$ cat src/rtl/amm_config_master_pkg.sv
// -----------------------------------------------------------------------------
// amm_config_master_pkg
// Shared definitions for the Avalon-MM configuration master:
//   - sequencer state encoding
//   - register map of the key-matching slave (control word + pattern words)
//   - control register bit positions
//   - default bus address width used by avalon_mm_if
// -----------------------------------------------------------------------------
package amm_config_master_pkg;

    localparam int AMM_ADDR_WIDTH = 8;

    // Slave register map
    localparam int CTRL_ADDR     = 0;
    localparam int PAT_BASE_ADDR = 1;

    // Control register fields
    localparam int CTRL_EN_BIT = 0;

    typedef enum logic [2:0] {
        IDLE    = 3'd0,
        WR_DIS  = 3'd1,
        WR_PAT  = 3'd2,
        RD_REQ  = 3'd3,
        RD_WAIT = 3'd4,
        WR_EN   = 3'd5,
        FIN     = 3'd6
    } state_t;

endpackage

$ cat src/rtl/avalon_mm_if.sv
// -----------------------------------------------------------------------------
// avalon_mm_if
// Minimal Avalon-MM bundle (no byteenable / burst) used between the
// configuration master and the register slave.
//   address        master -> slave   word address
//   write          master -> slave   write request
//   writedata      master -> slave   write data
//   read           master -> slave   read request
//   readdata       slave  -> master  read data
//   readdatavalid  slave  -> master  readdata qualifier
//   waitrequest    slave  -> master  stall; request must be held while high
// -----------------------------------------------------------------------------
interface avalon_mm_if
    import amm_config_master_pkg::*;
#(
    parameter int ADDR_WIDTH = AMM_ADDR_WIDTH,
    parameter int DATA_WIDTH = 32
);

    logic [ADDR_WIDTH-1:0] address;
    logic                  write;
    logic [DATA_WIDTH-1:0] writedata;
    logic                  read;
    logic [DATA_WIDTH-1:0] readdata;
    logic                  readdatavalid;
    logic                  waitrequest;

    modport master (
        output address, write, writedata, read,
        input  readdata, readdatavalid, waitrequest
    );

    modport slave (
        input  address, write, writedata, read,
        output readdata, readdatavalid, waitrequest
    );

endinterface

$ cat src/rtl/pattern_packer.sv
// -----------------------------------------------------------------------------
// pattern_packer
// Combinational mapping of the key pattern onto slave register words, indexed
// by register address. The same word table feeds the write path and the
// read-back compare, so both always agree on the layout.
//   pattern_i  [0:PAT_SIZE-1]              key pattern, bit 0 first
//   words_o    [REG_DEPTH][REG_WIDTH]      word per address (address 0 = 0)
//
// Chunk j (pattern bits j*REG_WIDTH upward) lands at address REG_DEPTH-1-j;
// symbol i of a chunk occupies word bits [REG_WIDTH-(i+1)*BIT_PER_SYMB +:
// BIT_PER_SYMB], i.e. the first symbol is in the most significant byte.
// -----------------------------------------------------------------------------
module pattern_packer
    import amm_config_master_pkg::*;
#(
    parameter int REG_WIDTH    = 32,
    parameter int REG_DEPTH    = 4,
    parameter int PAT_WIDTH    = REG_DEPTH - 1,
    parameter int PAT_SIZE     = PAT_WIDTH * REG_WIDTH,
    parameter int BIT_PER_SYMB = 8
) (
    input  logic [0:PAT_SIZE-1]                  pattern_i,
    output logic [REG_DEPTH-1:0][REG_WIDTH-1:0]  words_o
);

    localparam int SYMB_PER_WORD = REG_WIDTH / BIT_PER_SYMB;

    for (genvar a = 0; a < REG_DEPTH; a++) begin : g_addr
        if (a >= REG_DEPTH - PAT_WIDTH) begin : g_pat
            localparam int J = REG_DEPTH - 1 - a;
            for (genvar i = 0; i < SYMB_PER_WORD; i++) begin : g_symb
                assign words_o[a][REG_WIDTH-(i+1)*BIT_PER_SYMB +: BIT_PER_SYMB] =
                    pattern_i[J*REG_WIDTH + i*BIT_PER_SYMB +: BIT_PER_SYMB];
            end
            // Leftover low bits when REG_WIDTH is not a whole number of symbols
            if (SYMB_PER_WORD * BIT_PER_SYMB < REG_WIDTH) begin : g_pad
                assign words_o[a][REG_WIDTH-SYMB_PER_WORD*BIT_PER_SYMB-1:0] = '0;
            end
        end else begin : g_none
            assign words_o[a] = '0;
        end
    end

endmodule

$ cat src/rtl/amm_config_master.sv
// -----------------------------------------------------------------------------
// amm_config_master
// Loads a key pattern into an Avalon-MM register slave: disables matching,
// writes the pattern words, reads them back for verification and finally
// re-enables matching with the requested enable value.
//
// Ports
//   clk_i          sole clock
//   srst_n_i       synchronous active-low reset
//   start_i        one-cycle start request (ignored while busy)
//   enable_i       value for control bit 0 written at the end of a sequence
//   pattern_i      key pattern, latched on start
//   amm_master_if  Avalon-MM master port
//   busy_o         high in every state except IDLE
//   done_o         one-cycle pulse on fault-free completion
//   error_o        sticky read-back mismatch / timeout flag, cleared on start
//
// state   | meaning
// --------+--------------------------------------------------------------
// IDLE    | waiting for start_i
// WR_DIS  | write 0 to control register (matching off during update)
// WR_PAT  | write pattern words, addresses 1..PAT_WIDTH ascending
// RD_REQ  | issue read of current pattern address, hold until accepted
// RD_WAIT | read accepted, waiting for readdatavalid (bounded by timer)
// WR_EN   | write latched enable to control register
// FIN     | pulse done_o when error-free, then back to IDLE
// -----------------------------------------------------------------------------
module amm_config_master
    import amm_config_master_pkg::*;
#(
    parameter int REG_WIDTH    = 32,
    parameter int REG_DEPTH    = 4,
    parameter int PAT_WIDTH    = REG_DEPTH - 1,
    parameter int PAT_SIZE     = PAT_WIDTH * REG_WIDTH,
    parameter int BIT_PER_SYMB = 8,
    parameter int RD_TIMEOUT   = 16
) (
    input  logic                clk_i,
    input  logic                srst_n_i,
    input  logic                start_i,
    input  logic                enable_i,
    input  logic [0:PAT_SIZE-1] pattern_i,
    avalon_mm_if.master         amm_master_if,
    output logic                busy_o,
    output logic                done_o,
    output logic                error_o
);

    localparam int IDX_W = $clog2(REG_DEPTH);
    localparam int TMR_W = $clog2(RD_TIMEOUT + 1);

    state_t                            state_q, state_d;
    logic [IDX_W-1:0]                  idx_q, idx_d;
    logic [TMR_W-1:0]                  timer_q, timer_d;
    logic                              error_q, error_d;
    logic [0:PAT_SIZE-1]               pattern_q;
    logic                              enable_q;
    logic                              latch;

    logic [REG_DEPTH-1:0][REG_WIDTH-1:0] words;
    logic                              last_idx;
    logic                              rd_match;

    logic                              rd;
    logic                              wr;
    logic [AMM_ADDR_WIDTH-1:0]         addr;
    logic [REG_WIDTH-1:0]              wdata;

    pattern_packer #(
        .REG_WIDTH    (REG_WIDTH),
        .REG_DEPTH    (REG_DEPTH),
        .PAT_WIDTH    (PAT_WIDTH),
        .PAT_SIZE     (PAT_SIZE),
        .BIT_PER_SYMB (BIT_PER_SYMB)
    ) u_pattern_packer (
        .pattern_i (pattern_q),
        .words_o   (words)
    );

    assign last_idx = (idx_q == IDX_W'(PAT_WIDTH));
    assign rd_match = (amm_master_if.readdata == words[idx_q]);

    always_ff @(posedge clk_i) begin
        if (!srst_n_i) begin
            state_q   <= IDLE;
            idx_q     <= '0;
            timer_q   <= '0;
            error_q   <= 1'b0;
            pattern_q <= '0;
            enable_q  <= 1'b0;
        end else begin
            state_q <= state_d;
            idx_q   <= idx_d;
            timer_q <= timer_d;
            error_q <= error_d;
            if (latch) begin
                pattern_q <= pattern_i;
                enable_q  <= enable_i;
            end
        end
    end

    always_comb begin
        state_d = state_q;
        idx_d   = idx_q;
        timer_d = timer_q;
        error_d = error_q;
        latch   = 1'b0;
        rd      = 1'b0;
        wr      = 1'b0;
        addr    = '0;
        wdata   = '0;

        case (state_q)
            IDLE: begin
                if (start_i) begin
                    latch   = 1'b1;
                    error_d = 1'b0;
                    state_d = WR_DIS;
                end
            end

            WR_DIS: begin
                wr   = 1'b1;
                addr = AMM_ADDR_WIDTH'(CTRL_ADDR);
                if (!amm_master_if.waitrequest) begin
                    idx_d   = IDX_W'(PAT_BASE_ADDR);
                    state_d = WR_PAT;
                end
            end

            WR_PAT: begin
                wr    = 1'b1;
                addr  = AMM_ADDR_WIDTH'(idx_q);
                wdata = words[idx_q];
                if (!amm_master_if.waitrequest) begin
                    if (last_idx) begin
                        idx_d   = IDX_W'(PAT_BASE_ADDR);
                        state_d = RD_REQ;
                    end else begin
                        idx_d = idx_q + 1'b1;
                    end
                end
            end

            RD_REQ: begin
                rd   = 1'b1;
                addr = AMM_ADDR_WIDTH'(idx_q);
                if (!amm_master_if.waitrequest) begin
                    // Zero-latency slave: data can arrive with the accept
                    if (amm_master_if.readdatavalid) begin
                        if (!rd_match) begin
                            error_d = 1'b1;
                            state_d = FIN;
                        end else if (last_idx) begin
                            state_d = WR_EN;
                        end else begin
                            idx_d   = idx_q + 1'b1;
                            state_d = RD_REQ;
                        end
                    end else begin
                        timer_d = TMR_W'(RD_TIMEOUT - 1);
                        state_d = RD_WAIT;
                    end
                end
            end

            RD_WAIT: begin
                addr = AMM_ADDR_WIDTH'(idx_q);
                if (amm_master_if.readdatavalid) begin
                    if (!rd_match) begin
                        error_d = 1'b1;
                        state_d = FIN;
                    end else if (last_idx) begin
                        state_d = WR_EN;
                    end else begin
                        idx_d   = idx_q + 1'b1;
                        state_d = RD_REQ;
                    end
                end else if (timer_q == '0) begin
                    error_d = 1'b1;
                    state_d = FIN;
                end else begin
                    timer_d = timer_q - 1'b1;
                end
            end

            WR_EN: begin
                wr                 = 1'b1;
                addr               = AMM_ADDR_WIDTH'(CTRL_ADDR);
                wdata[CTRL_EN_BIT] = enable_q;
                if (!amm_master_if.waitrequest) begin
                    state_d = FIN;
                end
            end

            FIN: begin
                state_d = IDLE;
            end

            default: begin
                state_d = IDLE;
            end
        endcase
    end

    assign amm_master_if.read      = rd;
    assign amm_master_if.write     = wr;
    assign amm_master_if.address   = addr;
    assign amm_master_if.writedata = wdata;

    assign busy_o  = (state_q != IDLE);
    assign done_o  = (state_q == FIN) && !error_q;
    assign error_o = error_q;

endmodule

$ cat src/flat_wrapper.sv
// flat-port wrapper written by rule: the top's interface ports become plain ports
module amm_config_master_flat import amm_config_master_pkg::*;
#(
    parameter int REG_WIDTH    = 32,
    parameter int REG_DEPTH    = 4,
    parameter int PAT_WIDTH    = REG_DEPTH - 1,
    parameter int PAT_SIZE     = PAT_WIDTH * REG_WIDTH,
    parameter int BIT_PER_SYMB = 8,
    parameter int RD_TIMEOUT   = 16
)
  (clk_i, srst_n_i, start_i, enable_i, pattern_i, busy_o, done_o, error_o, amm_master_if_address, amm_master_if_write, amm_master_if_writedata, amm_master_if_read, amm_master_if_readdata, amm_master_if_readdatavalid, amm_master_if_waitrequest);
  avalon_mm_if #(.ADDR_WIDTH(AMM_ADDR_WIDTH), .DATA_WIDTH((32))) amm_master_if_i ();
  input  logic clk_i;
  input  logic srst_n_i;
  input  logic start_i;
  input  logic enable_i;
  input  logic [0:PAT_SIZE-1] pattern_i;
  output logic busy_o;
  output logic done_o;
  output logic error_o;
  output wire logic [$bits(amm_master_if_i.address)-1:0] amm_master_if_address;
  output wire logic [$bits(amm_master_if_i.write)-1:0] amm_master_if_write;
  output wire logic [$bits(amm_master_if_i.writedata)-1:0] amm_master_if_writedata;
  output wire logic [$bits(amm_master_if_i.read)-1:0] amm_master_if_read;
  input wire logic [$bits(amm_master_if_i.readdata)-1:0] amm_master_if_readdata;
  input wire logic [$bits(amm_master_if_i.readdatavalid)-1:0] amm_master_if_readdatavalid;
  input wire logic [$bits(amm_master_if_i.waitrequest)-1:0] amm_master_if_waitrequest;
  assign amm_master_if_address = amm_master_if_i.address;
  assign amm_master_if_write = amm_master_if_i.write;
  assign amm_master_if_writedata = amm_master_if_i.writedata;
  assign amm_master_if_read = amm_master_if_i.read;
  assign amm_master_if_i.readdata = amm_master_if_readdata;
  assign amm_master_if_i.readdatavalid = amm_master_if_readdatavalid;
  assign amm_master_if_i.waitrequest = amm_master_if_waitrequest;
  amm_config_master #(.REG_WIDTH(REG_WIDTH), .REG_DEPTH(REG_DEPTH), .PAT_WIDTH(PAT_WIDTH), .PAT_SIZE(PAT_SIZE), .BIT_PER_SYMB(BIT_PER_SYMB), .RD_TIMEOUT(RD_TIMEOUT)) u_core (.clk_i(clk_i), .srst_n_i(srst_n_i), .start_i(start_i), .enable_i(enable_i), .pattern_i(pattern_i), .amm_master_if(amm_master_if_i), .busy_o(busy_o), .done_o(done_o), .error_o(error_o));
endmodule
$ cat config.mk
export PLATFORM = ihp-sg13g2
export DESIGN_NAME = amm_config_master_flat
export DESIGN_NICKNAME = d
export VERILOG_FILES = /design/src/rtl/amm_config_master_pkg.sv /design/src/rtl/avalon_mm_if.sv /design/src/rtl/pattern_packer.sv /design/src/rtl/amm_config_master.sv /design/src/flat_wrapper.sv
export SDC_FILE = /design/constraint.sdc
export NUM_CORES = 1
export LEC_CHECK = 0
export BUFFER_PORTS_ARGS = -buffer_cell sg13g2_buf_2
export CAP_MARGIN = 10
export CORE_ASPECT_RATIO = 1.25
export CORE_MARGIN = 24
export CORE_UTILIZATION = 40
export CTS_CLUSTER_DIAMETER = 30
export DETAILED_ROUTE_END_ITERATION = 10
export PLACE_DENSITY = 0.72
export RECOVER_POWER = 50
export SETUP_SLACK_MARGIN = 0.02
export SLEW_MARGIN = 20
export SYNTH_ARGS = -nofsm -noshare
export SYNTH_HDL_FRONTEND = slang
export SYNTH_SLANG_ARGS = --single-unit
$ cat constraint.sdc
create_clock -name clk_i -period 1.5 [get_ports clk_i]
set_input_delay 0.15 -clock clk_i [delete_from_list [all_inputs] [get_ports clk_i]]
set_output_delay 0.15 -clock clk_i [all_outputs]
set_load 0.02 [all_outputs]
$ cat ihp-sg13g2_excerpts/config.mk
# Excerpt of ihp-sg13g2/config.mk
# The design's config.mk overrides what is set with ?=.
export DONT_USE_CELLS += \
sg13g2_lgcp_1 \
sg13g2_sighold \
sg13g2_slgcp_1 \
sg13g2_dfrbp_2
export IO_PLACER_V ?= Metal2
export IO_PLACER_H ?= Metal3
export CORE_MARGIN ?= 17.5
export PLACE_DENSITY ?= 0.65
export MIN_ROUTING_LAYER    ?= Metal2
export MAX_ROUTING_LAYER    ?= Metal5
$ cat ihp-sg13g2_excerpts/tech.lef
# Excerpt of ihp-sg13g2/lef/sg13g2_tech.lef
LAYER Metal1
  TYPE ROUTING ;
  DIRECTION HORIZONTAL ;
  PITCH 0.42 ;
  WIDTH 0.16 ;
END Metal1
LAYER Metal2
  TYPE ROUTING ;
  DIRECTION VERTICAL ;
  PITCH 0.48 ;
  WIDTH 0.20 ;
END Metal2
LAYER Metal3
  TYPE ROUTING ;
  DIRECTION HORIZONTAL ;
  PITCH 0.42 ;
  WIDTH 0.20 ;
END Metal3
LAYER Metal4
  TYPE ROUTING ;
  DIRECTION VERTICAL ;
  PITCH 0.48 ;
  WIDTH 0.20 ;
END Metal4
LAYER Metal5
  TYPE ROUTING ;
  DIRECTION HORIZONTAL ;
  PITCH 0.42 ;
  WIDTH 0.20 ;
END Metal5
# Excerpt of ihp-sg13g2/lef/sg13g2_stdcell.lef
SITE CoreSite
  CLASS CORE ;
  SIZE 0.48 BY 3.78 ;
END CoreSite
$ cat ihp-sg13g2_excerpts/setRC.tcl
# Excerpt of ihp-sg13g2/setRC.tcl
# Resistance in kohm and capacitance in pF, per um of wire. Final timing uses extracted values instead.
set_layer_rc -layer Metal2 -resistance 2.53519E-03 -capacitance 1.69121E-04
set_layer_rc -layer Metal3 -resistance 1.54329E-03 -capacitance 1.82832E-04
set_layer_rc -layer Metal4 -resistance 6.31424E-04 -capacitance 1.66454E-04
set_layer_rc -layer Metal5 -resistance 6.84051E-04 -capacitance 8.57431E-05
set_wire_rc -signal -resistance 2.07259E-03 -capacitance 1.73072E-04
set_wire_rc -clock -resistance 2.48603E-03 -capacitance 1.44812E-04
$ cat ihp-sg13g2_excerpts/cells.lib
/* Excerpt of the cell library that the flow read, with its values unchanged. Cells: for some kinds
   of gate, the type with the most total area after synthesis of run 1. It also covers part of the
   worst setup path after layout of run 1. Some of that path's arcs have their delay table, with
   only the index points near the path's slews and loads. Of an arc's conditions, only those that
   set its delay on the path are kept. Further tables are examples, with their first few index
   points only. Everything else is left out. */
/* ihp-sg13g2/lib/sg13g2_stdcell_typ_1p20V_25C.lib */
library (sg13g2_stdcell_typ_1p20V_25C) {
  delay_model : table_lookup;
  capacitive_load_unit (1,pf);
  leakage_power_unit : "1pW";
  time_unit : "1ns";
  voltage_unit : "1V";
  nom_temperature : 25;
  nom_voltage : 1.2;
  operating_conditions (sg13g2_stdcell_typ_1p20V_25C) {
    process : 1;
    temperature : 25;
    voltage : 1.2;
  }
  lu_table_template (TIMING_DELAY_7x7ds1) {
    variable_1 : input_net_transition;
    variable_2 : total_output_net_capacitance;
  }
  power_lut_template (passive_POWER_7x1ds1) {
    variable_1 : input_transition_time;
  }
  cell (sg13g2_a221oi_1) {
    area : 14.5152;
    pin (Y) {
      direction : "output";
      function : "!((A1*A2)+(B1*B2)+C1)";
      max_capacitance : 0.3;
      timing () {
        related_pin : "B2";
        timing_sense : negative_unate;
        timing_type : combinational;
        when : "(A1 * !A2 * B1 * !C1)";
        cell_rise (TIMING_DELAY_7x7ds1) {
          index_1 ("0.0186, 0.0966");
          index_2 ("0.001, 0.0234, 0.039");
          values ( \
            "0.107336, 0.3069, 0.444153", \
            "0.136267, 0.33759, 0.475176" \
          );
        }
      }
    }
    pin (A1) {
      direction : "input";
      capacitance : 0.00296655;
    }
    pin (A2) {
      direction : "input";
      capacitance : 0.00300247;
    }
    pin (B1) {
      direction : "input";
      capacitance : 0.00292453;
    }
    pin (B2) {
      direction : "input";
      capacitance : 0.00302059;
    }
    pin (C1) {
      direction : "input";
      capacitance : 0.0028559;
    }
  }
  cell (sg13g2_a22oi_1) {
    area : 10.8486;
    cell_leakage_power : 138.865;
    pin (Y) {
      direction : "output";
      function : "!((A1*A2)+(B1*B2))";
      max_capacitance : 0.3;
    }
    pin (A1) {
      direction : "input";
      capacitance : 0.00310361;
    }
    pin (A2) {
      direction : "input";
      capacitance : 0.00309569;
    }
    pin (B1) {
      direction : "input";
      capacitance : 0.00303787;
    }
    pin (B2) {
      direction : "input";
      capacitance : 0.00301539;
    }
  }
  cell (sg13g2_and2_1) {
    area : 9.072;
    cell_leakage_power : 137.61;
    pin (X) {
      direction : "output";
      function : "(A*B)";
      max_capacitance : 0.3;
    }
    pin (A) {
      direction : "input";
      capacitance : 0.00254256;
    }
    pin (B) {
      direction : "input";
      capacitance : 0.00253612;
    }
  }
  cell (sg13g2_buf_1) {
    area : 7.2576;
    pin (X) {
      direction : "output";
      function : "A";
      max_capacitance : 0.3;
      timing () {
        related_pin : "A";
        timing_sense : positive_unate;
        timing_type : combinational;
        cell_rise (TIMING_DELAY_7x7ds1) {
          index_1 ("0.0186, 0.0966");
          index_2 ("0.001, 0.0234");
          values ( \
            "0.0497009, 0.115315", \
            "0.0829743, 0.149228" \
          );
        }
      }
    }
    pin (A) {
      direction : "input";
      capacitance : 0.00226339;
    }
  }
  cell (sg13g2_dfrbpq_1) {
    area : 48.9888;
    cell_leakage_power : 510.516;
    pin (Q) {
      direction : "output";
      function : "IQ";
      max_capacitance : 0.3;
    }
    pin (CLK) {
      direction : "input";
      capacitance : 0.00276968;
      internal_power () {
        rise_power (passive_POWER_7x1ds1) {
          index_1 ("0.0186, 0.0966");
          values ( \
            "0.0110468, 0.0106605" \
          );
        }
      }
    }
    pin (D) {
      direction : "input";
      capacitance : 0.00141962;
    }
    pin (RESET_B) {
      direction : "input";
      capacitance : 0.00508666;
    }
    ff (IQ,IQN) {
      clear : "RESET_B'";
      clocked_on : "CLK";
      next_state : "D";
    }
  }
  cell (sg13g2_dfrbpq_2) {
    area : 50.8032;
    pin (Q) {
      direction : "output";
      function : "IQ";
      max_capacitance : 0.6;
      timing () {
        related_pin : "CLK";
        timing_sense : non_unate;
        timing_type : rising_edge;
        cell_rise (TIMING_DELAY_7x7ds1) {
          index_1 ("0.0186, 0.0966");
          index_2 ("0.001, 0.0468");
          values ( \
            "0.167479, 0.239245", \
            "0.205028, 0.276785" \
          );
        }
      }
    }
    pin (CLK) {
      direction : "input";
      capacitance : 0.00277906;
    }
    pin (D) {
      direction : "input";
      capacitance : 0.00142328;
    }
    pin (RESET_B) {
      direction : "input";
      capacitance : 0.00513072;
    }
    ff (IQ,IQN) {
      clear : "RESET_B'";
      clocked_on : "CLK";
      next_state : "D";
    }
  }
  cell (sg13g2_mux2_1) {
    area : 18.144;
    cell_leakage_power : 246.339;
    pin (X) {
      direction : "output";
      function : "(!S*A0)+(S*A1)";
      max_capacitance : 0.3;
      timing () {
        related_pin : "S";
        timing_sense : negative_unate;
        timing_type : combinational;
        when : "(A0 * !A1)";
        cell_fall (TIMING_DELAY_7x7ds1) {
          index_1 ("0.0186, 0.0966");
          index_2 ("0.001, 0.0234");
          values ( \
            "0.138607, 0.204684", \
            "0.171992, 0.237997" \
          );
        }
      }
    }
    pin (A0) {
      direction : "input";
      capacitance : 0.00278055;
    }
    pin (A1) {
      direction : "input";
      capacitance : 0.00288461;
    }
    pin (S) {
      direction : "input";
      capacitance : 0.00505031;
    }
  }
  cell (sg13g2_nor2_1) {
    area : 7.2576;
    cell_leakage_power : 82.9235;
    pin (Y) {
      direction : "output";
      function : "!(A+B)";
      max_capacitance : 0.3;
    }
    pin (A) {
      direction : "input";
      capacitance : 0.00304068;
    }
    pin (B) {
      direction : "input";
      capacitance : 0.00291906;
    }
  }
  cell (sg13g2_nor4_2) {
    area : 21.7728;
    pin (Y) {
      direction : "output";
      function : "!(A+B+C+D)";
      max_capacitance : 0.6;
      timing () {
        related_pin : "D";
        timing_sense : negative_unate;
        timing_type : combinational;
        cell_rise (TIMING_DELAY_7x7ds1) {
          index_1 ("0.0186, 0.0966, 0.174");
          index_2 ("0.001, 0.0468");
          values ( \
            "0.0622659, 0.339914", \
            "0.0865372, 0.365531", \
            "0.10441, 0.392836" \
          );
        }
      }
    }
    pin (A) {
      direction : "input";
      capacitance : 0.00575888;
    }
    pin (B) {
      direction : "input";
      capacitance : 0.00571716;
    }
    pin (C) {
      direction : "input";
      capacitance : 0.00567206;
    }
    pin (D) {
      direction : "input";
      capacitance : 0.00553397;
    }
  }
  cell (sg13g2_or2_1) {
    area : 9.072;
    pin (X) {
      direction : "output";
      function : "(A+B)";
      max_capacitance : 0.3;
      timing () {
        related_pin : "B";
        timing_sense : positive_unate;
        timing_type : combinational;
        cell_fall (TIMING_DELAY_7x7ds1) {
          index_1 ("0.0966, 0.174");
          index_2 ("0.001, 0.0234");
          values ( \
            "0.117977, 0.183621", \
            "0.140645, 0.207804" \
          );
        }
      }
    }
    pin (A) {
      direction : "input";
      capacitance : 0.00246875;
    }
    pin (B) {
      direction : "input";
      capacitance : 0.00229712;
    }
  }
}
* Cells and area after synthesis of run 1, for the excerpt's cell types
Instances and area:
- dfrbpq_1 | count 108, area 5290.8 µm²
- mux2_1 | count 130, area 2358.7 µm²
- and2_1 | count 112, area 1016.1 µm²
- a22oi_1 | count 44, area 477.3 µm²
- nor2_1 | count 62, area 450.0 µm²
- buf_1 | count 43, area 312.1 µm²
- a221oi_1 | count 10, area 145.2 µm²
- or2_1 | count 6, area 54.4 µm²
- nor4_2 | count 2, area 43.5 µm²
- other types (26) | count 239, area 2378.7 µm²
- total | count 756, area 12526.8 µm²

* Slew, load and delay along the final worst setup path of run 1
Loads are pin plus wire capacitance. Wire resistance can move a delay away from a plain table lookup.
Launch: path kind register to register, clock arrival at the launching flip-flop 0.2971 ns
Arcs:
- dfrbpq_2 | arc CLK -> Q, transitions rise -> rise, input wire delay 0.0000 ns, input transition 0.0301 ns, fanout 3, output load 0.0291 pF, arc delay 0.2166 ns, arrival at the output 0.5137 ns
- buf_8 | arc A -> X, transitions rise -> rise, input wire delay 0.0007 ns, input transition 0.0701 ns, fanout 8, output load 0.0524 pF, arc delay 0.1002 ns, arrival at the output 0.6146 ns
- buf_1 | arc A -> X, transitions rise -> rise, input wire delay 0.0022 ns, input transition 0.0400 ns, fanout 3, output load 0.0146 pF, arc delay 0.0988 ns, arrival at the output 0.7157 ns
- mux2_1 | arc S -> X, transitions rise -> fall, input wire delay 0.0001 ns, input transition 0.0677 ns, fanout 2, output load 0.0114 pF, arc delay 0.1903 ns, arrival at the output 0.9061 ns
- xor2_1 | arc B -> X, transitions fall -> fall, input wire delay 0.0001 ns, input transition 0.0584 ns, fanout 1, output load 0.0147 pF, arc delay 0.1346 ns, arrival at the output 1.0407 ns
- nor4_2 | arc D -> Y, transitions fall -> rise, input wire delay 0.0003 ns, input transition 0.1056 ns, fanout 1, output load 0.0047 pF, arc delay 0.1114 ns, arrival at the output 1.1525 ns
- a22oi_1 | arc A2 -> Y, transitions rise -> fall, input wire delay 0.0000 ns, input transition 0.1096 ns, fanout 1, output load 0.0075 pF, arc delay 0.1122 ns, arrival at the output 1.2647 ns
- nor4_2 | arc D -> Y, transitions fall -> rise, input wire delay 0.0001 ns, input transition 0.0832 ns, fanout 2, output load 0.0089 pF, arc delay 0.1303 ns, arrival at the output 1.3951 ns
- nand4_1 | arc B -> Y, transitions rise -> fall, input wire delay 0.0001 ns, input transition 0.1393 ns, fanout 2, output load 0.0069 pF, arc delay 0.1576 ns, arrival at the output 1.5528 ns
- or2_1 | arc B -> X, transitions fall -> fall, input wire delay 0.0000 ns, input transition 0.1246 ns, fanout 1, output load 0.0040 pF, arc delay 0.1352 ns, arrival at the output 1.6880 ns
- a221oi_1 | arc B2 -> Y, transitions fall -> rise, input wire delay 0.0000 ns, input transition 0.0328 ns, fanout 1, output load 0.0038 pF, arc delay 0.1375 ns, arrival at the output 1.8256 ns
At the end point: data arrival time 1.8256 ns, required time 1.6552 ns, slack -0.1704 ns

==> results of run 1 <==
-- kinds of logic (layout without fill, tap and decap cells) --
| family | after synthesis | in the layout | synth area share (%) |
|---|---|---|---|
| buf+inv | 87 | 366 | 6.054 |
| other cells | 2 | 114 | 0.1159 |
| xor+xnor | 27 | 27 | 3.129 |
| flops | 108 | 108 | 42.24 |
| compound gates | 124 | 124 | 10.10 |
| mux | 131 | 131 | 18.99 |
| simple gates | 277 | 277 | 19.38 |
-- timing repair --
item | in CTS | in global routing
pin swaps | 2 | 9
endpoints found under the setup margin | 30 | 37
setup buffers | 1 | 4
resized for setup | 14 | 29
-- power groups by stage --
stage                     clock [W]  sequential, W  combinational [W]
after floorplan                   0        0.00479            0.00230
after global placement            0        0.00494            0.00297
after detailed placement          0        0.00493            0.00301
after CTS                   0.00258        0.00490            0.00306
after global routing        0.00268        0.00494            0.00337
final                       0.00255        0.00489            0.00312
-- routing by layer --
metal | share of wire (%) | GRT usage [%]
Metal5 | 0 | 0
Metal3 | 44 | 13.70
Metal2 | 49 | 20.67
Metal4 | 6.8 | 0.7783
-- cell usage in the layout, fill, tap and decap left out, types with 17 or more instances in the layout --
cell type and count:
buf_2 187, mux2_1 129, buf_1 118, and2_1 112, tiehi 108, dfrbpq_1 105, nor2_1 51, a22oi_1 44
o21ai_1 41, nand2_1 31, inv_1 29, a21oi_1 25, xnor2_1 18, buf_16 17
-- through the flow --
step                      hold slack [ps]  std cells
final                               103.9       1147
after global routing                59.34       1147
after floorplan                     266.7        868
after CTS                           66.37       1143
after global placement              279.3       1110
after detailed placement            291.3       1110
-- state kept, by name, summed over array words and instances (netlist names) --
register,flops
u_core.idx_q,2
u_core.enable_q,1
u_core.state_q,3
u_core.error_o,1
u_core.pattern_q,96
u_core.timer_q,5
-- worst max-delay path, delay by kind of cell (launching register included) --
family,cells,cell delay [ps]
AO/OA/AOI/OAI,2,250
XOR/XNOR,1,130
buffers and inverters,2,200
flip-flops,1,220
multiplexers,1,190
AND/OR/NAND/NOR,4,540
-- how the worst max path moves through the flow --
stage          slack, ps                end             from
2_1_floorplan          8  u_core.state_q[2]  u_core.idx_q[0]
3_3_place_gp        -110    u_core.idx_q[0]  u_core.idx_q[0]
3_5_place_dp        -150  u_core.state_q[2]  u_core.idx_q[0]
4_1_cts             -150    u_core.idx_q[0]  u_core.idx_q[0]
5_1_grt             -270    u_core.idx_q[0]  u_core.idx_q[0]
6_report            -170    u_core.idx_q[0]  u_core.idx_q[0]
-- cell type report --
class,count,area share [%]
clock buffer,28,5.049
clock inverter,4,0.1326
inverter,27,0.9390
multi-input combinational,559,39.81
sequential,108,32.25
tie,114,5.038
timing repair buffer,307,16.78
==> results by group, run 1 <==
Setup path
  • Endpoint class of the critical path: flip-flop
  • Cell repeated most along the worst path: nor4_2
  • Worst reg2reg path startpoint: u_core.idx_q[0]
  • CP max stage delay: 220 ps
  • Kind of critical path: flip-flop to flip-flop
  • Element type at the critical path start: flip-flop
  • Slowest CP cell: dfrbpq_2
  • Reg2Reg Depth: 10
  • Critical path peak fanout: 8
  • Cell chain of the critical path: buf_8 -> buf_1 -> mux2_1 -> xor2_1 -> nor4_2 -> a22oi_1 -> nor4_2 -> nand4_1 -> or2_1 -> a221oi_1
  • RR Endpoint: u_core.idx_q[0]
  • Setup slack, reg-to-reg: -170 ps
  • CP Data Arrival Time: approximately 1800 ps
  • Worst path required time: roughly 1700 ps

Layout
  • Share of layout cells above drive strength 1: 21.27%
  • Antenna cells: 0
  • Multi-input logic area: around 0.0065 mm^2
  • Fill count: 1724
  • Fin util: 53.95%
  • Sequential cell area: 0.005296 mm^2
  • Nets: roughly 1300
  • Area growth syn-to-layout: 31.09%
  • Final instance area: 0.01642 mm^2

Power and ir drop
  • Logic pwr share: 29.5%
  • Power Total: 0.01056 W
  • Clock Power Share: 24.1%
  • PD cells: 642.8 mW/mm^2
  • Total net switching power: 0.002538 W
  • Internal: around 0.008 W
  • Worst VDD drop: 0.01277 V
  • Leak Pwr: 974.1 nW
  • Sequential Power Share: between 40% and 50%
  • Net Sw Frac: 24.04%

Floorplan
  • Core area: 0.03044 mm^2
  • Starting Density: 41.15%
  • Num rows: 51
  • Ports: approximately 180
  • Taps Inserted: 0
  • Full die area: between 0.05 and 0.06 mm^2
  • Die Y: between 200 and 250 um
  • Die extent in x: 206.3 um

STA
  • Max-fanout violation count: 1
  • Final setup TNS: -1405 ps
  • Fin. max-slew vios: 0
  • Hold violation total from the final report: 0
  • RSZ-0062 raised after global routing: true
  • Max_slew headroom: 88.41%
  • PnR worst setup slack: -170.4 ps
  • Setup violations, final: 14
  • Fmax: 598.6 MHz
  • Min Clock Period, post-route: roughly 1700 ps
  • Period utilization: 111.4%
  • Worst slew pin tran: 290.6 ps
  • Final Skew: 9.343 ps

Placed design
  • Post-placement cell area: 0.01542 mm^2
  • Pre-CTS WS: -152.2 ps
  • Post-DP HPWL: approximately 28000 um
  • Port buffer count: 172
  • Global placer's final weighted congestion: between 0.5 and 0.6

Clock tree
  • CTS tree: done
  • Post-cts hold buffer count: 0
  • Number of CTS-inserted buffers: 17
  • Clock Tree Buf Depth: 2
  • Clock Sinks: 108
  • Reg clk slew, reported paths: around 30 ps
  • CTS H-Tree Depth: 4
  • Clock latency on the worst-skew pair: 310 ps
  • Clk root buf: buf_8

Synthesis
  • Count leader, synth: mux2_1
  • FF+latch count, synth: 108
  • Dominant cells by area after synthesis: dfrbpq_1, mux2_1, and2_1
  • Mapped Avg Cell Area: 16.57 um^2
  • Synth area leader: dfrbpq_1
  • Yosys top cell area share: 42.24%
  • Mapped Cells: 756
  • Synth Warn #: 1
  • Post-synthesis sequential area ratio: 42.24%
  • Cell Area, Synth: 0.01253 mm^2
  • Commonest register cell after synthesis: dfrbpq_1
  • Top cells by count, synth: mux2_1, and2_1, dfrbpq_1
  • Synth unique cells: 35

Routing
  • DR iter-0 viols: 397
  • Antenna viol nets, final: 0
  • Routed wire length: 32810 um
  • Vias/cell: between 5 and 6
  • Metal4 wire len: between 2000 and 2500 um
  • DRC violations left: 0
  • DR vias: ~6400
  • Wire per inst: about 29 um
  • DRT Pass-1 Iters: 4
  • Metal2 WL: 16120 um
  • Metal3 WL post-DR: 14440 um

Hold path
  • Hold Path End: u_core.pattern_q[32]
  • Hold Crit Depth: 3
  • Worst Hold Class: primary input to flip-flop
  • Hold_sp: pattern_i[32]

Flow run
  • Max-cap violation count: 0

Outcome
  • Status: finished, violations left
  • Failing checks: fanout limit, setup timing

GRT
  • Antenna violations before repair: 0
  • Vias in the first global route: 6553
  • GRT Util Overall: 8.603%
  • Total grt overflow: 0
  • Global-route wire length before repair: 47790 um
  • Largest net degree at the start of global routing: 17
(Power assumes the default switching activity.)
==> inputs of run 2 (changes only) <==
Settings changed: ABC_AREA set to 1.
==> results by group, run 2 <==
Routing
  • Antenna viol nets, final: 0 (unchanged)
  • Wire per inst: 24.80 um (-13%)
  • Routed wire length: 32170 um (-2.0%)
  • DR vias: 6808 (+6.1%)
  • DR iter-0 viols: 501 (+26%)
  • DRT Pass-1 Iters: 5 (+1)
  • Vias/cell: 5.249 (-6.2%)
  • DRC violations left: 0 (unchanged)

Power and ir drop
  • Leak Pwr: 888.4 nW (-8.8%)
  • PD cells: 724.9 mW/mm^2 (+13%)
  • Worst VDD drop: 0.008385 V (-34%)

Clock tree
  • Reg clk slew, reported paths: 30 ps (about the same)
  • Clock latency on the worst-skew pair: 300 ps (about the same)
  • Number of CTS-inserted buffers: 17 (unchanged)
  • Clock Sinks: 108 (unchanged)
  • Clock Tree Buf Depth: 2 (unchanged)
  • Post-cts hold buffer count: 0 (unchanged)
  • CTS tree: done
  • CTS H-Tree Depth: 4 (unchanged)
  • Clk root buf: buf_8

GRT
  • GRT Util Overall: 8.584% (-0.019 points)
  • Vias in the first global route: 6896 (+5.2%)
  • Metal4 usage: 0.1897% (-0.59 points)
  • Largest net degree at the start of global routing: 17 (unchanged)
  • Total grt overflow: 0 (unchanged)
  • Metal2 usage: 21.78% (+1.1 points)
  • Antenna violations before repair: 0 (unchanged)
  • Global-route wire length before repair: 47280 um (-1.1%)
  • Metal3 Use GR: 13.34% (-0.36 points)
  • Top Usage Layer GRT: Metal2

Flow run
  • Max-cap violation count: 0 (unchanged)

STA
  • Max_slew headroom: 87.62% (-0.79 points)
  • PnR worst setup slack: -244.1 ps (-73.67 ps)
  • Hold violation total from the final report: 0 (unchanged)
  • Final setup TNS: -1171 ps (+233.8 ps)
  • RSZ-0062 raised after global routing: true
  • Max-fanout violation count: 1 (unchanged)
  • Fmax: 573.4 MHz (-4.2%)
  • Fin. max-slew vios: 0 (unchanged)
  • Setup violations, final: 7 (-7)
  • Worst slew pin tran: 310.3 ps (+19.73 ps)
  • Min Clock Period, post-route: 1744 ps (+73.67 ps)
  • Final Skew: 5.508 ps (-3.835 ps)
  • Period utilization: 116.3% (+4.9 points)

Setup path
  • Kind of critical path: flip-flop to flip-flop
  • CP Data Arrival Time: 1930 ps (+100 ps)
  • Worst setup path start: u_core.idx_q[0]
  • Critical path peak fanout: 8 (unchanged)
  • Worst path required time: 1680 ps (+20 ps)
  • Endpoint class of the critical path: flip-flop
  • Element type at the critical path start: flip-flop
  • Worst reg2reg path startpoint: u_core.idx_q[0]

Outcome
  • Failing checks: fanout limit, setup timing
  • Status: finished, violations left

Synthesis
  • Top cells by count, synth: inv_1, a21oi_1, nand2_1
  • Synth area leader: dfrbpq_1
  • FF+latch count, synth: 108 (unchanged)
  • Count leader, synth: inv_1
  • Synth unique cells: 32 (-8.6%)
  • Synth Warn #: 1 (unchanged)
  • Cell Area, Synth: 0.01192 mm^2 (-4.9%)
  • Commonest register cell after synthesis: dfrbpq_1
  • Mapped Avg Cell Area: 13.53 um^2 (-18%)
  • Mapped Cells: 881 (+17%)
  • Post-synthesis sequential area ratio: 44.38% (+2.1 points)
  • Dominant cells by area after synthesis: dfrbpq_1, a21oi_1, o21ai_1
  • Yosys top cell area share: 44.38% (+2.1 points)

Floorplan
  • Taps Inserted: 0 (unchanged)
  • Die Y: 241.0 um (-2.0%)
  • Die extent in x: 202.4 um (-1.9%)
  • Starting Density: 40.93% (-0.22 points)
  • Ports: 179 (unchanged)
  • Core area: 0.02912 mm^2 (-4.3%)
  • Full die area: 0.04878 mm^2 (-3.8%)
  • Num rows: 50 (-2.0%)

Layout
  • Reg with most FFs: u_core.pattern_q
  • Area growth syn-to-layout: 39.28%
  • Commonest non-fill, non-tap cell in the layout: buf_2
  • Most frequent cells in the layout: buf_2, inv_1, buf_1
  • Finished Layout Cells: 1297 (+13%)
  • Antenna cells: 0 (unchanged)
  • Biggest regs: u_core.pattern_q (96), u_core.timer_q (5), u_core.state_q (3)
  • Share of layout cells above drive strength 1: 29.14% (+7.9 points)
  • Largest register FFs: 96 (unchanged)
  • Nets: 1429 (+13%)

Placed design
  • Pre-CTS WS: -227.3 ps (-75.13 ps)
  • Global placer's final weighted congestion: 0.5353 (-1.7%)
  • Dpl cells: 1250 (+13%)
  • Port buffer count: 172 (unchanged)
  • Post-DP HPWL: 26430 um (-5.9%)

Hold path
  • Hold_sp: pattern_i[65]
  • Worst Hold Class: primary input to flip-flop
[run 2: final timing paths]
path	cells past startpoint	end	slack (ps)
hold / removal	3	u_core.pattern_q[65]	60
hold reg to reg	2	u_core.timer_q[4]	280
setup / recovery	17	u_core.idx_q[1]	-240
setup reg to reg	17	u_core.idx_q[1]	-240
[run 2: repair_timing]
item                                    CTS  global route
setup buffers                            10            26
endpoints found under the setup margin   28            40
gates resized for setup                  43            78
pin swaps                                14            44
[run 2: final cells by class]
class | count | area, um^2
fill | 1672 | 12520
multi-input combinational | 586 | 5461
sequential | 108 | 5294
timing repair buffer | 338 | 3466
tie | 114 | 827.4
inverter | 130 | 783.8
clock buffer | 17 | 749.3
clock inverter | 4 | 21.77
[run 2: worst max-delay path: stages (launching register included)]
cell	delay, ps
dfrbpq_2	190
buf_8	100
buf_8	80
nand2_2	50
inv_4	70
buf_8	80
nand2_2	20
nand3_1	110
xnor2_1	210
nand2_2	90
nor2_2	70
nand2_2	60
nor2_2	60
nand3_1	140
nand2_2	90
nand3_1	100
nand2_1	70
nor2b_2	30
[run 2: logic make-up (layout without fill, tap and decap cells)]
| group | after synthesis | count (layout) | share of synthesized area, % |
|---|---|---|---|
| xor+xnor | 9 | 9 | 1.096 |
| simple gates | 354 | 354 | 25.56 |
| buf+inv | 185 | 489 | 11.69 |
| other cells | 2 | 114 | 0.1218 |
| compound gates | 223 | 223 | 17.15 |
| flops | 108 | 108 | 44.38 |
[run 2: layer usage]
metal / wire length (um) / up-vias / part of all wire, %
Metal1: - / 3605 / -
Metal2: 16980 / 2981 / 53
Metal3: 13570 / 219 / 42
Metal4: 1608 / 3 / 5.0
Metal5: 14 / - / 0.044
[run 2: power breakdown]
group	switching, W	internal [W]	total, W
logic	0.00237	0.00184	0.00421
registers	0.000313	0.00505	0.00537
clock network	0.000849	0.00160	0.00245
[run 2: metrics by stage]
stage | area [um^2] | utilization (%) | total power (W) | hold slack, ps
final | 16600 | 57.02 | 0.01204 | 55.29
after global routing | 16600 | 57.02 | 0.01267 | 33.67
after CTS | 16050 | 55.10 | 0.01178 | 25.82
after floorplan | 12730 | - | 0.007696 | 255.4
after detailed placement | 15000 | 51.51 | 0.009098 | 277.7
after global placement | 15000 | 51.51 | 0.009014 | 270.8
==> inputs of run 3 (changes only) <==
Settings changed: RECOVER_POWER 50 to 100.
==> results by group, run 3 (same netlist as run 2, synthesis figures left out) <==
STA
  • Hold violation total from the final report: 0 (unchanged)
  • Worst slew pin tran: 322.5 ps (+12.25 ps)
  • Max-fanout violation count: 1 (unchanged)
  • Period utilization: 116.4% (about the same)
  • RSZ-0062 raised after global routing: true
  • Final Skew: 5.542 ps (+0.03333 ps)
  • Min Clock Period, post-route: 1746 ps (+1.489 ps)
  • Fmax: 572.9 MHz (about the same)
  • PnR worst setup slack: -245.6 ps (-1.489 ps)
  • Fin. max-slew vios: 0 (unchanged)
  • Setup violations, final: 7 (unchanged)
  • Max_slew headroom: 87.14% (-0.49 points)

Routing
  • DRC violations left: 0 (unchanged)
  • DR vias: 6767 (-0.60%)
  • DR iter-0 viols: 471 (-6.0%)
  • DRT Pass-1 Iters: 5 (unchanged)
  • Antenna viol nets, final: 0 (unchanged)
  • Routed wire length: 32160 um (about the same)
  • Wire per inst: 24.80 um (about the same)
  • Vias/cell: 5.217 (-0.60%)

Placed design
  • Post-DP HPWL: 26430 um (unchanged)
  • Pre-CTS WS: -227.3 ps (unchanged)
  • Port buffer count: 172 (unchanged)
  • Global placer's final weighted congestion: 0.5353 (unchanged)
  • Dpl cells: 1250 (unchanged)

Setup path
  • Endpoint class of the critical path: flip-flop
  • Critical path peak fanout: 8 (unchanged)
  • Slowest CP cell: xnor2_1
  • CP max stage delay: 210 ps (about the same)
  • Kind of critical path: flip-flop to flip-flop
  • Cell repeated most along the worst path: nand2_2
  • Element type at the critical path start: flip-flop
  • Cell chain of the critical path: buf_8 -> buf_8 -> nand2_2 -> inv_4 -> buf_8 -> nand2_2 -> nand3_1 -> xnor2_1 -> nand2_2 -> nor2_2 -> nand2_2 -> nor2_2 -> nand3_1 -> nand2_2 -> nand3_1 -> nand2_1 -> nor2b_2
  • Worst path required time: 1680 ps (about the same)
  • CP Data Arrival Time: 1930 ps (about the same)

GRT
  • Global-route wire length before repair: 47280 um (unchanged)
  • Total grt overflow: 0 (unchanged)
  • Largest net degree at the start of global routing: 17 (unchanged)
  • Vias in the first global route: 6896 (unchanged)
  • Antenna violations before repair: 0 (unchanged)
  • GRT Util Overall: 8.584% (unchanged)

Layout
  • Finished Layout Cells: 1297 (unchanged)
  • Commonest non-fill, non-tap cell in the layout: buf_2
  • Biggest regs: u_core.pattern_q (96), u_core.timer_q (5), u_core.state_q (3)
  • Share of layout cells above drive strength 1: 28.84% (-0.31 points)
  • Most frequent cells in the layout: buf_2, inv_1, buf_1
  • Fin util: 56.98% (about the same)
  • Area growth syn-to-layout: 39.19% (about the same)
  • Nets: 1429 (unchanged)
  • Reg with most FFs: u_core.pattern_q
  • Antenna cells: 0 (unchanged)
  • Largest register FFs: 96 (unchanged)

Outcome
  • Failing checks: fanout limit, setup timing
  • Status: finished, violations left

Floorplan
  • Die Y: 241.0 um (unchanged)
  • Starting Density: 40.93% (unchanged)
  • Taps Inserted: 0 (unchanged)
  • Ports: 179 (unchanged)
  • Num rows: 50 (unchanged)
  • Die extent in x: 202.4 um (unchanged)
  • Core area: 0.02912 mm^2 (unchanged)
  • Full die area: 0.04878 mm^2 (unchanged)

Power and ir drop
  • Logic pwr share: 35.0% (about the same)
  • Worst VDD drop: 0.008386 V (about the same)
  • Total net switching power: 0.003535 W (about the same)
  • Power Total: 0.01203 W (about the same)
  • Leak Pwr: 888.4 nW (about the same)
  • Net Sw Frac: 29.37% (about the same)
  • Sequential Power Share: 44.6% (about the same)
  • PD cells: 725.3 mW/mm^2 (about the same)
  • Internal: 0.008498 W (about the same)
  • Clock Power Share: 20.4% (about the same)

Flow run
  • Max-cap violation count: 0 (unchanged)

Clock tree
  • Reg clk slew, reported paths: 30 ps (about the same)
  • Clk root buf: buf_8
  • CTS tree: done
  • Clock Sinks: 108 (unchanged)
  • CTS H-Tree Depth: 4 (unchanged)
  • Clock latency on the worst-skew pair: 300 ps (about the same)
  • Clock Tree Buf Depth: 2 (unchanged)
  • Number of CTS-inserted buffers: 17 (unchanged)

Hold path
  • Worst Hold Class: primary input to flip-flop
[run 3: changes by cell type in the layout (fill, tap and decap cells not counted)]
cell / before / now
buf_1: 119 / 121
nor2_2: 58 / 57
buf_2: 175 / 173
nor2_1: 35 / 36
nand2_2: 49 / 48
nand2_1: 96 / 97
[run 3: cell type report]
| cell class | count | area (um^2) |
|---|---|---|
| clock inverters | 4 | 21.77 |
| inverters | 130 | 783.8 |
| clock buffers | 17 | 749.3 |
| tie cells | 114 | 827.4 |
| multi-input cells | 586 | 5454 |
| fillers | 1675 | 12530 |
| flip-flops and latches | 108 | 5294 |
| repair buffers | 338 | 3462 |
[run 3: metrics by stage]
stage,hold slack [ps],setup TNS (ps),cell area [um^2]
final,55.77,-1172,16590
after global routing,33.67,-5301,16590
after CTS,25.82,-701.7,16050
after detailed placement,277.7,-1077,15000
after global placement,270.8,-651.9,15000
after floorplan,255.4,0,12730
[run 3: final timing paths]
kind	from	to	slack, ps	cells after the start
setup reg to reg	u_core.idx_q[0]	u_core.idx_q[1]	-250	17
hold / removal	pattern_i[65]	u_core.pattern_q[65]	60	3
hold reg to reg	u_core.timer_q[4]	u_core.timer_q[4]	280	2
setup / recovery	u_core.idx_q[0]	u_core.idx_q[1]	-250	17
[run 3: critical path, delay by kind of cell, from the launching register on]
kind	cells	cell delay, ps
flip-flops	1	190
buffers and inverters	4	330
XOR/XNOR	1	210
AND/OR/NAND/NOR	12	900
[run 3: timing repair]
action,4_1_cts,5_1_grt
hold buffers,0,0
gates resized for setup,43,78
pin swaps,14,44
setup endpoints to repair,28,40
setup buffers,10,26
[run 3: metal layers]
| layer | wire length, um | global-route usage (%) | vias to the layer above |
|---|---|---|---|
| Metal5 | 0 | 0 | - |
| Metal4 | 1497 | 0.1897 | 0 |
| Metal3 | 13560 | 13.34 | 200 |
| Metal2 | 17100 | 21.78 | 2964 |
| Metal1 | - | - | 3603 |
[run 3: power groups by stage]
stage | Sequential [W] | Combinational (W) | Clock, W
after floorplan | 0.00528 | 0.00242 | 0
after global routing | 0.00543 | 0.00464 | 0.00259
after detailed placement | 0.00540 | 0.00370 | 0
after global placement | 0.00538 | 0.00363 | 0
final | 0.00537 | 0.00421 | 0.00245
after CTS | 0.00537 | 0.00392 | 0.00249
